### config.mk
export PLATFORM = asap7
export DESIGN_NAME = e_rr_arb_1hot
export DESIGN_NICKNAME = d
export VERILOG_FILES = /design/src/rtl/e_rr_arb_1hot.sv
export SDC_FILE = /design/constraint.sdc
export NUM_CORES = 1
export LEC_CHECK = 0
export BUFFER_PORTS_ARGS = -buffer_cell BUFx4_ASAP7_75t_R
export CAP_MARGIN = 20
export CORE_MARGIN = 0.5
export CORE_UTILIZATION = 40
export CORNER = TC
export DETAILED_ROUTE_END_ITERATION = 7
export GPL_TIMING_DRIVEN = 1
export PLACE_DENSITY_LB_ADDON = 0.05
export SLEW_MARGIN = 0
export SYNTH_ARGS = -nofsm -noshare
export SYNTH_HDL_FRONTEND = slang
export SYNTH_SLANG_ARGS = --single-unit
### constraint.sdc
# times in ps, capacitances in fF
create_clock -name clk -period 600 [get_ports clk]
set_clock_uncertainty 20 [all_clocks]
set_input_delay 60 -clock clk [delete_from_list [all_inputs] [get_ports clk]]
set_output_delay 60 -clock clk [all_outputs]
set_load 10 [all_outputs]
### src/rtl/e_rr_arb_1hot.sv
// Round-robin arbiter with a registered one-hot grant held until acknowledged.
// Optional macro E_RR_ARB_1HOT_LOCK_EN adds i_lock to keep a grant across acked beats.
module e_rr_arb_1hot #(
    parameter  int W  = 4,
    localparam int IW = $clog2(W)
) (
    input  logic          clk,
    input  logic          rst,
    input  logic [W-1:0]  i_req,
    input  logic          i_ack,
`ifdef E_RR_ARB_1HOT_LOCK_EN
    input  logic          i_lock,
`endif
    output logic [W-1:0]  o_gnt,
    output logic          o_gnt_vld,
    output logic [IW-1:0] o_gnt_idx
);

    localparam logic [0:0]    STATE_IDLE  = 1'b0;
    localparam logic [0:0]    STATE_GRANT = 1'b1;
    localparam logic [IW-1:0] PTR_MAX     = IW'(W - 1);
    localparam logic [IW:0]   W_EXT       = (IW + 1)'(W);

    logic [0:0]    state_q, state_d;
    logic [IW-1:0] ptr_q, ptr_d;
    logic [W-1:0]  gnt_q, gnt_d;
    logic          vld_q, vld_d;
    logic [IW-1:0] idx_q, idx_d;

    logic          lock_w;
    logic [W-1:0]  req_rot;
    logic          win_found;
    logic [IW-1:0] win_off;
    logic [IW:0]   win_sum;
    logic [IW-1:0] win_idx;

`ifdef E_RR_ARB_1HOT_LOCK_EN
    assign lock_w = i_lock;
`else
    assign lock_w = 1'b0;
`endif

    // Rotate the doubled request vector so bit 0 is the requestor at ptr,
    // then map the first set offset back to an absolute index.
    always_comb begin
        req_rot   = W'({i_req, i_req} >> ptr_q);
        win_found = 1'b0;
        win_off   = '0;
        for (int j = 0; j < W; j++) begin
            if (!win_found && req_rot[j]) begin
                win_found = 1'b1;
                win_off   = IW'(j);
            end
        end
        win_sum = {1'b0, ptr_q} + {1'b0, win_off};
        win_idx = (win_sum >= W_EXT) ? IW'(win_sum - W_EXT) : win_sum[IW-1:0];
    end

    // NOTE: every *_d starts from its held value so no path leaves one unassigned,
    // which would otherwise infer a latch.
    always_comb begin
        state_d = state_q;
        ptr_d   = ptr_q;
        gnt_d   = gnt_q;
        vld_d   = vld_q;
        idx_d   = idx_q;
        case (state_q)
            STATE_IDLE: begin
                if (win_found) begin
                    for (int i = 0; i < W; i++) begin
                        gnt_d[i] = (win_idx == IW'(i));
                    end
                    idx_d   = win_idx;
                    vld_d   = 1'b1;
                    state_d = STATE_GRANT;
                end
            end
            STATE_GRANT: begin
                // A locked ack closes one beat only; the grant and ptr stay put.
                if (i_ack && !lock_w) begin
                    ptr_d   = (idx_q == PTR_MAX) ? '0 : idx_q + 1'b1;
                    gnt_d   = '0;
                    vld_d   = 1'b0;
                    idx_d   = '0;
                    state_d = STATE_IDLE;
                end
            end
            default: begin
                state_d = STATE_IDLE;
                gnt_d   = '0;
                vld_d   = 1'b0;
                idx_d   = '0;
            end
        endcase
    end

    // NOTE: state flops use non-blocking assignment so every register samples
    // pre-edge values; the synchronous reset clears all state, outputs included.
    always_ff @(posedge clk) begin
        if (rst) begin
            state_q <= STATE_IDLE;
            ptr_q   <= '0;
            gnt_q   <= '0;
            vld_q   <= 1'b0;
            idx_q   <= '0;
        end else begin
            state_q <= state_d;
            ptr_q   <= ptr_d;
            gnt_q   <= gnt_d;
            vld_q   <= vld_d;
            idx_q   <= idx_d;
        end
    end

    assign o_gnt     = gnt_q;
    assign o_gnt_vld = vld_q;
    assign o_gnt_idx = idx_q;

endmodule

---- After elaboration in Yosys (flattened, before gate mapping) ----
Index checks and enable logic that the tools add are counted.
word-level totals
  register bits ........................... 10
  bits of input ports ..................... 7
  output and inout port bits .............. 7
  logic and storage cells ................. 47
operators by class
  add/subtract/negate cells ............... 3
  magnitude comparators ................... 1
  equal/unequal tests ..................... 6
  shift operators ......................... 1
  mux-type cells .......................... 21
  bitwise logic cells ..................... 1
  reduce and logical (&&, ||, !) cells .... 9
operators with widths
  kind                                                                 number
  2-bit two-way mux                                                    6
  1-bit two-way mux                                                    9
  4-bit two-way mux                                                    2
  4-bit one-hot mux with 2 select lines                                1
  8-bit by 2-bit right shift with 4-bit output                         1
  2-bit == test (second input constant)                                3
  2-bit inequality test (second input constant)                        2
  1-bit one-hot mux with 2 select lines                                2
  2-bit one-hot mux with 2 select lines                                1
  2-bit AND reduction                                                  2
  2-bit by 2-bit adder with 3-bit output                               1
  3-bit greater-or-equal comparator (second input constant)            1
  1-bit logical AND                                                    3
  1-bit zero test                                                      3
  2-bit by 1-bit adder with 2-bit output (second input constant)       1
  2-bit by 1-bit == test with 1-bit output (second input constant)     1
  2-bit zero test                                                      1
  2-bit by 1-bit subtractor with 2-bit output (second input constant)  1
  1-bit inverter                                                       1

---- Logic depth before layout (Yosys ltp) ----
Gate-level depths: netlist of the first run.
  depth in word-level cells ............... 17
  gate-level depth with buffers ........... 6
  depth with buffers taken out ............ 5

---- Least setup slack after synthesis of the first run ----
Ideal clock, no wire load.
  path kind ............................... reg-to-reg
  from .................................... register ptr_q[1]
  to ...................................... register gnt_q[2] (netlist: o_gnt[2])
  setup time .............................. 18.8 ps
  arrival time ............................ 198.3 ps
  data required time ...................... 561.2 ps
  path slack .............................. 362.9 ps
  stages on the path, launching flop included .. 7
  buffers on the path ..................... 1
  clock period less this slack ............ 237.1 ps
  path through ............................ DFFHQNx1 > INVx1 > AO21x1 > AO221x1 > BUFx6f > AND4x1 > OA21x2
on the way
  word-level cells in the longest chain between the ends .. 17
  elaborated cells between the ends (all ways) .. 23
  those cells by class .................... add/sub: 2; order compare: 1; eq/ne: 2; shift: 1; mux: 10; reduce/logical: 7
ends and longest elaborated chain
  what                                                                                                     line  text
  start, declared                                                                                          25    logic [IW-1:0] ptr_q, ptr_d;
  start signal, assigned                                                                                   108   ptr_q <= ptr_d;
  8-bit by 2-bit right shift with 4-bit output                                                             46    req_rot = W'({i_req, i_req} >> ptr_q);
  1-bit two-way mux                                                                                        50    if (!win_found && req_rot[j]) begin
  1-bit zero test                                                                                          50
  1-bit logical AND                                                                                        50
  1-bit two-way mux                                                                                        50
  1-bit zero test                                                                                          50
  1-bit logical AND                                                                                        50
  1-bit two-way mux                                                                                        50
  1-bit zero test                                                                                          50
  1-bit logical AND                                                                                        50
  2-bit two-way mux                                                                                        50
  2-bit by 2-bit adder with 3-bit output                                                                   55    win_sum = {1'b0, ptr_q} + {1'b0, win_off};
  3-bit greater-or-equal comparator / 2-bit by 1-bit subtractor with 2-bit output (equally long branches)  56    win_idx = (win_sum >= W_EXT) ? IW'(win_sum - W_EXT) : win_sum[IW-1:0];
  2-bit two-way mux                                                                                        56
  2-bit == test                                                                                            71    gnt_d[i] = (win_idx == IW'(i));
  4-bit two-way mux                                                                                        69    if (win_found) begin
  4-bit one-hot mux with 2 select lines                                                                    67    case (state_q)
  end signal, assigned                                                                                     109   gnt_q <= gnt_d;
  end, declared                                                                                            26    logic [W-1:0] gnt_q, gnt_d;
Several ways; a longest one is shown, not always the timed one. The select of a mux whose other input is x is not followed.
A chain may end at the register's enable or synchronous reset.

---- Worst setup path after layout of the first run ----
  from .................................... register ptr_q[1]
  to ...................................... register gnt_q[0] (netlist: o_gnt[0])
on the way
  word-level cells in the longest chain between the ends .. 17
  elaborated cells between the ends (all ways) .. 23
  those cells by class .................... add/sub: 2; order compare: 1; eq/ne: 1; shift: 1; mux: 10; reduce/logical: 8
ends and longest elaborated chain
  what                                                                                                     line
  8-bit by 2-bit right shift with 4-bit output                                                             46
  1-bit two-way mux                                                                                        50
  1-bit zero test                                                                                          50
  1-bit logical AND                                                                                        50
  1-bit two-way mux                                                                                        50
  1-bit zero test                                                                                          50
  1-bit logical AND                                                                                        50
  1-bit two-way mux                                                                                        50
  1-bit zero test                                                                                          50
  1-bit logical AND                                                                                        50
  2-bit two-way mux                                                                                        50
  2-bit by 2-bit adder with 3-bit output                                                                   55
  3-bit greater-or-equal comparator / 2-bit by 1-bit subtractor with 2-bit output (equally long branches)  56
  2-bit two-way mux                                                                                        56
  2-bit zero test                                                                                          71
  4-bit two-way mux                                                                                        69
  4-bit one-hot mux with 2 select lines                                                                    67
Several ways; a longest one is shown, not always the timed one. The select of a mux whose other input is x is not followed.

==> summary.md, run 1 <==
| Metric | Value |
|---|---|
| Footprint of the multi-input gates | `4.45 um^2` |
| Fraction of registers with async set or reset after synthesis | `0%` |
| Vias | `616` |
| Floorplan core area | `19.1 um^2` |
| Synthesized area divided by synthesized cell count | `0.125 um^2` |
| Pin count of the biggest net entering global routing | `10` |
| Post-route insts no fill | `112` |
| GR Util All Layers | `6.39%` |
| Power per cell area | `5190 nW/um^2` |
| Sink Count | `10` |
| TNS Setup | `0 ps` |
| First-pass GRT wire length | `230 um` |
| Post-synthesis cell type with the largest combined area | `DFFHQNx1` |
| Nets@finish | `88` |
| Kind of launch point of the worst setup path | `register` |
| Setup repair after global routing missed its margin | `no` |
| Maximum number of buffers from clock root to sink | `2` |
| Total chip power | `54.2 uW` |
| Worst supply voltage drop on vdd | `1220 uV` |
| Hold Violations, Final | `0` |
| Most used DFF post-synth | `DFFHQNx1` |
| Die Footprint | `29.9 um^2` |
| Critical path data arrival time | `267 ps` |
| Clock root buffer master | `BUFx2` |
| Post-route cell area | `10.4 um^2` |
| Via count of the first global-routing pass | `571` |
| Final critical-path required period | `248 ps` |
| Register area | `2.92 um^2` |
| Die width | `5.47 um` |
| Worst max-slew margin expressed relative to the limit | `80.9%` |
| Leading post-synthesis cells by instance count | `11 x INVx1, 10 x DFFHQNx1, 6 x AO21x1, 5 x NOR2x1` |
| Slew at the pin closest to its max-slew limit | `61.3 ps` |
| TritonCTS clock tree | `done` |
| Wirelength, routed | `134 um` |
| Rows | `16` |
| Minimum setup slack after placement | `328 ps` |
| Mapped Cells | `64` |
| Buffers inserted during post-CTS setup optimization | `0` |
| Count of buffers from port buffering | `13` |
| Post-synth design cell area | `7.99 um^2` |
| Via density | `5.50` |
| Final worst path period share | `41.4%` |
| Sequential area share after synthesis | `36.5%` |
| Worst hold slack across all endpoints | `14.9 ps` |
| Category of the critical setup timing path | `reg -> reg` |
| Initial Utilization | `41.8%` |
| Remaining antenna violation count after routing | `0` |
| Flip-flop and latch count after synthesis | `10` |
| Final critical-path setup slack | `352 ps` |
| Antenna diode instance count | `0` |
| Post-synth net total | `71` |
| Post-synth top area share | `36.5%` |
| Layout-stage area growth over the synthesis result | `30.7%` |
| Clk pin slew, worst setup/hold paths | `22 ps` |
| Average routed wire per standard cell | `1.20 um` |
| Initial DRT Pass Iterations | `2` |
| Count of distinct cell types in the synthesized netlist | `21` |
| Remaining Overflow, GRT | `0` |
| Worst setup EP type | `register` |
| Area contributors post-synth | `DFFHQNx1 36%, AO21x1 6.6%, INVx1 6.0%` |
| Setup Viol. Count Final | `0` |
| Path class of the lowest-slack min-delay path | `in -> reg` |
| Placer's final routability congestion estimate | `0.487` |
| Number of hold buffers added after CTS | `0` |
| Number of maximum-capacitance violations | `0` |
| Count of cells resized by post-cts repair | `0` |
| Die Ht | `5.47 um` |
| Insertion delay of the later-clocked pin in the worst-skew pair | `40 ps` |
| Drt first-iter violations | `14` |
| Share of layout cells above drive strength 1 | `37.5%` |
| TritonCTS buffer count | `3` |
| Number of remaining DRC errors | `0` |
| Yosys warnings | `1` |
| H-tree level count | `1` |
| Maximum clock frequency | `4020 MHz` |
| Placed wire-length estimate after detailed placement | `106 um` |
| Required @ worst endpoint | `618 ps` |
| Cell total after placement | `108` |
| Filler cell count in the final layout | `128` |
| Result of the run | `completed` |
| Top-level I/O count | `14` |
| Post-detailed-placement cell area | `10.1 um^2` |
| Share of the core filled with cells | `54.6%` |
| Peak fanout along the critical path | `5` |
| Most common cell in the synthesized netlist | `INVx1` |
| Leakage | `8.72 nW` |
| Max-slew violation count | `0` |
## cell type report
cell class | instances | share of cell area [%]
multi-input cells | 42 | 42.6
inverters | 11 | 4.61
flip-flops and latches | 10 | 27.9
clock buffers | 4 | 3.21
repair buffers | 13 | 12.7
well taps | 32 | 8.94
## cell usage in the layout (no fill, tap or decap), types with 2 or more instances in the layout
master / netlist / final
NAND2x1: 4 / 4
AO21x1: 6 / 6
OA211x2: 2 / 2
NOR2x1: 5 / 5
OAI22x1: 2 / 2
OA21x2: 4 / 4
INVx1: 11 / 11
OR2x2: 2 / 2
AO22x1: 2 / 2
BUFx4: 0 / 13
BUFx2: 0 / 3
AND2x2: 2 / 2
AND4x1: 2 / 2
AO221x1: 2 / 2
DFFHQNx1: 10 / 10
AND3x1: 3 / 3
## critical path: stages, from the launching register on
cell,delay (ps)
DFFHQNx1,66
NOR2x1,20
AO22x1,29
AO221x1,49
AO32x1,43
AND2x4,19
## routing by layer
| layer | track usage (%) | vias up | wire length, um | share of wire (%) |
|---|---|---|---|---|
| M1 | - | 252 | - | - |
| M2 | 14.7 | 325 | 60 | 45 |
| M3 | 11.1 | 26 | 61 | 46 |
| M4 | 3.13 | 13 | 6 | 4.5 |
| M5 | 2.62 | 0 | 5 | 3.7 |
| M6 | 0 | 0 | 0 | 0 |
| M7 | 0 | - | 0 | 0 |
## worst paths after layout
kind,start,endpoint,slack (ps),cells after the start
worst max-delay path,ptr_q[1],o_gnt[0],352,5
worst min-delay path,rst,o_gnt_idx[1],15,2
worst max register to register,ptr_q[1],o_gnt[0],352,5
worst min register to register,o_gnt[3],o_gnt[3],51,2
## kinds of logic after synthesis
| family | share of synthesized area [%] |
|---|---|
| DFF | 36.5 |
| and+or+nand+nor | 27.0 |
| buffers and inverters | 7.85 |
| AOI/OAI and AO/OA | 26.6 |
| xor gates and xnor gates | 2.01 |
## state kept, by name, summed over array words and instances (netlist names)
signal / cells
state_q: 1
o_gnt_idx: 2
o_gnt: 4
o_gnt_vld: 1
ptr_q: 2
## report_power, final
part / switching, mW / internal (mW)
Sequential: 0.00124 / 0.0216
Clock: 0.00737 / 0.00815
Combinational: 0.00895 / 0.00690
Total: 0.0176 / 0.0366
(Power assumes the default switching activity.)
==> run 2: changes to the inputs <==
- ABC_AREA: unset -> 1
- clock period: 600 -> 250 ps (I/O delays scaled with it)
==> run 2 against run 1 <==
- the run now ends with negative setup slack unresolved
- clock-buffer cell count fell by 1
- synthesized cell count rose by 83%
- non-clock buffer count rose by 24
- sequential power grew to 2.7 times the previous value
- global-route usage up 0.24 points
- critical path type unchanged
- clock power is 76% higher
- worst hold slack got worse by 10 ps
- highest routed layer unchanged
- cell count increased by 74%
==> summary.md, run 2 <==
| Metric | Value |
|---|---|
| Sink Count | `10 (unchanged)` |
| Cell total after placement | `185 (+71%)` |
| Post-synthesis cell type with the largest combined area | `DFFHQNx1` |
| Flip-flop and latch count after synthesis | `10 (unchanged)` |
| Startpoint of the worst-slack reg-to-reg timing path | `ptr_q[0]` |
| Register share of total power | `27.2% (-15 points)` |
| Initial Utilization | `41.9% (+0.11 points)` |
| Maximum clock frequency | `3180 MHz (-21%)` |
| TritonCTS buffer count | `3 (unchanged)` |
| TNS Setup | `-445 ps (-445 ps)` |
| Via density | `5.08 (-7.7%)` |
| Flip-flop count of the largest register after layout | `4 (unchanged)` |
| Endpoint of the worst-slack reg-to-reg timing path | `o_gnt[1]` |
| Most common cell type on the critical path | `NAND2x2` |
| Critical path data arrival time | `329 ps (+62 ps)` |
| Most common cell after layout, fill and taps aside | `BUFx3` |
| Fraction of registers with async set or reset after synthesis | `0% (unchanged)` |
| Die width | `6.86 um (+25%)` |
| Clock Power Share | `11.9% (-17 points)` |
| Stage delay of the slowest cell on the critical path | `62 ps (-3 ps)` |
| Internal power | `127 uW (+250%)` |
| Leading post-synthesis cells by instance count | `19 x NAND2x1, 15 x INVx1, 14 x AOI21x1, 11 x OAI21x1` |
| Min-Delay Startpoint | `i_ack` |
| Leakage | `17.4 nW (+100%)` |
| Total chip power | `228 uW (+320%)` |
| Average routed wire per standard cell | `1.13 um (-5.7%)` |
| Via count of the first global-routing pass | `1020 (+79%)` |
| Antenna diode instance count | `0 (unchanged)` |
| Depth of the worst register-to-register path | `12 (+7)` |
| Amount of wire on M3 after detailed routing | `103 um (+69%)` |
| Area contributors post-synth | `DFFHQNx1 21%, NAND2x1 12%, AOI21x1 12%` |
| Minimum setup slack after placement | `-65.9 ps (-394 ps)` |
| Top-level I/O count | `14 (unchanged)` |
| H-tree level count | `1 (unchanged)` |
| Rows | `21 (+5)` |
| Slew at the pin closest to its max-slew limit | `45.5 ps (-15.8 ps)` |
| Kind of launch point of the worst setup path | `register` |
| Filler cell count in the final layout | `193 (+51%)` |
| Logic pwr share | `60.8% (+32 points)` |
| Placed wire-length estimate after detailed placement | `180 um (+70%)` |
| Share of the core filled with cells | `57.0% (+2.4 points)` |
| R2R Setup Slk | `-64 ps (-416 ps)` |
| Insertion delay of the later-clocked pin in the worst-skew pair | `39 ps (about the same)` |
| Cell breakdown of the critical path | `BUFx6f, INVx6, NAND2x2, AOI21x1, NOR2x1, NAND2x2, INVx2, AO21x2, NAND2x2, INVx4, NAND2x1, AOI21x1` |
| Post-synth design cell area | `13.7 um^2 (+72%)` |
| Category of the critical setup timing path | `reg -> reg` |
| Peak fanout along the critical path | `6 (+1)` |
| Clock root buffer master | `BUFx2` |
| Kind of cell adding the most delay to the critical path | `simple AND/OR/NAND/NOR gates` |
| Vias | `990 (+61%)` |
| Floorplan core area | `32.8 um^2 (+71%)` |
| Pin count of the biggest net entering global routing | `9 (-1)` |
| Most common cell in the synthesized netlist | `NAND2x1` |
| Count of distinct cell types in the synthesized netlist | `25 (+19%)` |
| Post-detailed-placement cell area | `17.5 um^2 (+73%)` |
| Post-route cell area | `18.7 um^2 (+79%)` |
| Result of the run | `finished with violations` |
| Remaining Overflow, GRT | `0 (unchanged)` |
| Depth of the worst hold-timing path | `3 (+1)` |
| Detailed-routed wire length on M4 | `11 um (+83%)` |
| Final critical-path setup slack | `-64.1 ps (-416 ps)` |
| Wirelength, routed | `220 um (+64%)` |
| Violated checks | `negative setup slack` |
| Remaining antenna violation count after routing | `0 (unchanged)` |
| Net switching power | `101 uW (+470%)` |
| TritonCTS clock tree | `done` |
| Number of maximum-capacitance violations | `0 (unchanged)` |
| Final critical-path required period | `314 ps (+65.6 ps)` |
| M2 WL | `101 um (+68%)` |
| Placer's final routability congestion estimate | `0.475 (-2.4%)` |
| Die Ht | `6.86 um (+25%)` |
| GR Util All Layers | `6.63% (+0.24 points)` |
| Switching portion of total power | `44.2% (+12 points)` |
| Clk pin slew, worst setup/hold paths | `18 ps (-4 ps)` |
| Worst hold slack across all endpoints | `4.61 ps (-10.2 ps)` |
| Hold Violations, Final | `0 (unchanged)` |
| Required @ worst endpoint | `265 ps (-353 ps)` |
| Drt first-iter violations | `2 (-12)` |
| Most used DFF post-synth | `DFFHQNx1` |
| Count of buffers from port buffering | `13 (unchanged)` |
| Maximum number of buffers from clock root to sink | `2 (unchanged)` |
| Share of layout cells above drive strength 1 | `49.7% (+12 points)` |
| Final worst path period share | `126% (+84 points)` |
| Post-synth net total | `124 (+75%)` |
| Worst setup EP type | `register` |
| Slowest-stage cell, CP | `DFFHQNx1` |
| Path class of the lowest-slack min-delay path | `in -> reg` |
| Max-slew violation count | `0 (unchanged)` |
| Critical path buffers and inverters | `4 (+4)` |
| Setup Viol. Count Final | `8 (+8)` |
| Mapped Cells | `117 (+83%)` |
| Initial DRT Pass Iterations | `2 (unchanged)` |
| Setup repair after global routing missed its margin | `yes` |
| Worst supply voltage drop on vdd | `7750 uV (+530%)` |
| Layout-stage area growth over the synthesis result | `36.1%` |
| Worst Hold End | `state_q` |
| Power per cell area | `12200 nW/um^2 (+140%)` |
| Commonest cells after routing, fill and taps aside | `17 x BUFx3, 15 x INVx1, 14 x NAND2x1, 14 x AOI21x1` |
| Worst max-slew margin expressed relative to the limit | `85.8% (+4.9 points)` |
| Synthesized area divided by synthesized cell count | `0.117 um^2 (-6.1%)` |
| Post-route insts no fill | `195 (+74%)` |
| Yosys warnings | `1 (unchanged)` |
| First-pass GRT wire length | `402 um (+75%)` |
| Number of remaining DRC errors | `0 (unchanged)` |
| Nets@finish | `162 (+84%)` |
| Die Footprint | `47.0 um^2 (+57%)` |
| Post-synth top area share | `21.3% (-15 points)` |
| Sequential area share after synthesis | `21.3% (-15 points)` |
## run 2: how the worst max path moves through the flow
stage / slack [ps] / cells after the start / end / startpoint
after global routing: -76 / 12 / o_gnt[1] / ptr_q[0]
after detailed placement: -66 / 12 / o_gnt[0] / ptr_q[0]
after floorplan: -49 / 12 / o_gnt[0] / ptr_q[0]
after global placement: -62 / 12 / o_gnt[0] / ptr_q[0]
after CTS: -62 / 12 / o_gnt[0] / ptr_q[0]
final: -64 / 12 / o_gnt[1] / ptr_q[0]
## run 2: timing repair
action                                 CTS  global route
endpoints found under the hold margin    4             0
setup endpoints to repair                8             8
setup buffers                            3             1
hold buffers                             2             0
gates cloned                             1             0
pin swaps                                6             5
gates resized for setup                  0             6
## run 2: final cells by class
class                      count  area [um^2]  share of cell area [%]
timing repair buffer          37         3.81                    20.4
multi-input combinational     83         9.46                    50.7
inverter                      20         1.05                    5.62
sequential                    10         2.92                    15.6
clock buffer                   3        0.219                    1.17
tap                           42         1.22                    6.56
## run 2: power groups by stage
stage / Sequential [mW] / Clock (mW) / Combinational [mW]
after detailed placement: 0.0637 / 0 / 0.131
final: 0.0621 / 0.0273 / 0.139
after CTS: 0.0622 / 0.0278 / 0.136
after floorplan: 0.0630 / 0 / 0.104
after global routing: 0.0623 / 0.0297 / 0.145
after global placement: 0.0636 / 0 / 0.131
## run 2: worst reg2reg max path: cells and delay by family, from the launching register on
| family | cells | stage delay (ps) |
|---|---|---|
| compound gates | 3 | 59 |
| buf+inv | 4 | 70 |
| simple gates | 5 | 98 |
| flops | 1 | 62 |
## run 2: cells by family after synthesis
kind of cell / Yosys count / synth area share [%]
simple gates: 49 / 38.3
buf+inv: 24 / 11.9
flops: 10 / 21.3
compound gates: 33 / 27.4
xor+xnor: 1 / 1.17
## run 2: metal layers
metal  track usage [%]  vias up  share of wire [%]
M1                   -      437                  -
M2                15.7      512                 46
M3                12.4       28                 47
M4                2.86       13                5.0
M5                1.54        0                1.8
M6                   0        0                  0
M7                   0        -                  0
==> run 3: changes to the inputs <==
- GPL_TIMING_DRIVEN: 1 -> 0
==> run 3 against run 2 <==
- the run still ends with negative setup slack unresolved
- worst hold slack better by 1.0 ps
- largest power group unchanged
- critical endpoint unchanged
- final area down 4.4%
- utilization down 2.5 points
==> summary.md, run 3 (synthesis results as in run 2) <==
| Metric | Value |
|---|---|
| Placer's final routability congestion estimate | `0.479 (+0.72%)` |
| Final worst path period share | `122% (-3.4 points)` |
| Stage delay of the slowest cell on the critical path | `55 ps (-8 ps)` |
| Category of the critical setup timing path | `reg -> reg` |
| Share of layout cells above drive strength 1 | `46.2% (-3.5 points)` |
| Number of maximum-capacitance violations | `0 (unchanged)` |
| Slew at the pin closest to its max-slew limit | `44.0 ps (-1.51 ps)` |
| Layout-stage area growth over the synthesis result | `30.2%` |
| Cell breakdown of the critical path | `BUFx6f, BUFx12f, AND2x4, OAI21x1, NAND2x2, NOR2x2, AO21x2, NAND2x2, INVx4, NAND2x1, AOI21x1` |
| H-tree level count | `1 (unchanged)` |
| Most common cell type on the critical path | `NAND2x2` |
| Remaining Overflow, GRT | `0 (unchanged)` |
| Commonest cells after routing, fill and taps aside | `15 x INVx1, 15 x NAND2x1, 14 x AOI21x1, 12 x NAND2x2, 12 x BUFx4` |
| Clock root buffer master | `BUFx2` |
| Register share of total power | `27.8% (+0.6 points)` |
| Setup Viol. Count Final | `8 (unchanged)` |
| Wirelength, routed | `211 um (-4.1%)` |
| Top-level I/O count | `14 (unchanged)` |
| Share of the core filled with cells | `54.5% (-2.5 points)` |
| Pin count of the biggest net entering global routing | `11 (+2)` |
| Worst supply voltage drop on vdd | `8800 uV (+14%)` |
| Vias | `980 (-1.0%)` |
| Result of the run | `finished with violations` |
| TritonCTS buffer count | `3 (unchanged)` |
| Worst max-slew margin expressed relative to the limit | `86.3% (+0.47 points)` |
| GR Util All Layers | `6.25% (-0.38 points)` |
| Floorplan core area | `32.8 um^2 (unchanged)` |
| Hold Violations, Final | `0 (unchanged)` |
| Required @ worst endpoint | `264 ps (about the same)` |
| Kind of launch point of the worst setup path | `register` |
| Violated checks | `negative setup slack` |
| Post-route cell area | `17.9 um^2 (-4.4%)` |
| Die Ht | `6.86 um (unchanged)` |
| M2 WL | `97 um (-4.0%)` |
| Clk pin slew, worst setup/hold paths | `17 ps (about the same)` |
| Initial Utilization | `41.9% (unchanged)` |
| Switching portion of total power | `44.6% (+0.37 points)` |
| Kind of cell adding the most delay to the critical path | `simple AND/OR/NAND/NOR gates` |
| Worst setup EP type | `register` |
| Detailed-routed wire length on M4 | `10 um (-9.1%)` |
| Slowest-stage cell, CP | `DFFHQNx1` |
| Flip-flop count of the largest register after layout | `4 (unchanged)` |
| TritonCTS clock tree | `done` |
| First-pass GRT wire length | `393 um (-2.2%)` |
| Max-slew violation count | `0 (unchanged)` |
| Remaining antenna violation count after routing | `0 (unchanged)` |
| Minimum setup slack after placement | `-63.6 ps (+2.31 ps)` |
| Setup repair after global routing missed its margin | `yes` |
| Insertion delay of the later-clocked pin in the worst-skew pair | `38 ps (about the same)` |
| Critical path data arrival time | `319 ps (-10 ps)` |
| Average routed wire per standard cell | `1.14 um (+1.1%)` |
| Via density | `5.30 (+4.3%)` |
| Final critical-path required period | `306 ps (-8.49 ps)` |
| Post-detailed-placement cell area | `16.3 um^2 (-6.7%)` |
| Critical path buffers and inverters | `3 (-1)` |
| Path class of the lowest-slack min-delay path | `in -> reg` |
| Initial DRT Pass Iterations | `2 (unchanged)` |
| Die Footprint | `47.0 um^2 (unchanged)` |
| Internal power | `123 uW (-3.6%)` |
| Antenna diode instance count | `0 (unchanged)` |
| Logic pwr share | `60.1% (-0.7 points)` |
| Net switching power | `98.7 uW (-2.2%)` |
| Via count of the first global-routing pass | `963 (-5.6%)` |
| Power per cell area | `12400 nW/um^2 (+1.5%)` |
| Maximum clock frequency | `3270 MHz (+2.8%)` |
| Count of buffers from port buffering | `12 (-1)` |
| Placed wire-length estimate after detailed placement | `168 um (-6.6%)` |
| Clock Power Share | `12.1% (+0.2 points)` |
| Maximum number of buffers from clock root to sink | `2 (unchanged)` |
| Drt first-iter violations | `4 (+2)` |
| Amount of wire on M3 after detailed routing | `100 um (-2.9%)` |
| Final critical-path setup slack | `-55.6 ps (+8.49 ps)` |
| Number of remaining DRC errors | `0 (unchanged)` |
| Rows | `21 (unchanged)` |
| Sink Count | `10 (unchanged)` |
| Leakage | `16.0 nW (-8.0%)` |
| Die width | `6.86 um (unchanged)` |
| Nets@finish | `152 (-6.2%)` |
| Peak fanout along the critical path | `7 (+1)` |
==> run 3: final timing paths <==
path              depth (start not counted)       end      from  slack, ps
hold / removal                            3   state_q     i_ack          6
setup reg to reg                         11  o_gnt[1]  ptr_q[0]        -56
hold reg to reg                           3  o_gnt[2]  o_gnt[2]         46
setup / recovery                         11  o_gnt[1]  ptr_q[0]        -56
==> run 3: worst register-to-register path: cells and delay by family, from the launching register on <==
kind / cells / stage delay [ps]
AO/OA/AOI/OAI: 3 / 63
buffers and inverters: 3 / 65
flip-flops: 1 / 55
AND/OR/NAND/NOR: 5 / 98
==> run 3: power by group through the flow <==
stage	Sequential, mW	Clock, mW	Combinational, mW
6_report	0.0616	0.0267	0.133
5_1_grt	0.0619	0.0288	0.139
4_1_cts	0.0616	0.0275	0.129
3_5_place_dp	0.0633	0	0.122
3_3_place_gp	0.0633	0	0.122
2_1_floorplan	0.0630	0	0.104
==> run 3: layout make-up <==
| type | instances | area (um^2) |
|---|---|---|
| plain buffers | 4 | 0.598 |
| clock buffers | 3 | 0.219 |
| fillers | 183 | 14.9 |
| inverters | 20 | 1.05 |
| multi-input cells | 83 | 9.46 |
| flip-flops and latches | 10 | 2.92 |
| well taps | 42 | 1.22 |
| repair buffers | 23 | 2.39 |
==> run 3: what timing repair did <==
item	in CTS	in global routing
setup endpoints to repair	8	8
pin swaps	7	2
hold buffers	2	0
cloned	1	0
setup buffers	4	4
hold endpoints to repair	4	0
resized for setup	5	2
==> run 3: routing by layer <==
metal	part of all wire (%)	global-route usage [%]	vias to the layer above
M1	-	-	417
M2	46	15.3	522
M5	1.4	1.09	0
M6	0	0	0
M3	47	11.4	29
M4	4.7	2.78	12
M7	0	0	-
==> run 3: through the flow <==
stage | power (mW) | cells | setup TNS, ps | hold WS (ps)
3_3_place_gp | 0.185 | 171 | -432 | 27.2
4_1_cts | 0.219 | 181 | -387 | 4.81
5_1_grt | 0.230 | 185 | -463 | 5.53
2_1_floorplan | 0.167 | 117 | -331 | 22.0
3_5_place_dp | 0.185 | 171 | -438 | 27.2
6_report | 0.221 | 185 | -384 | 5.61
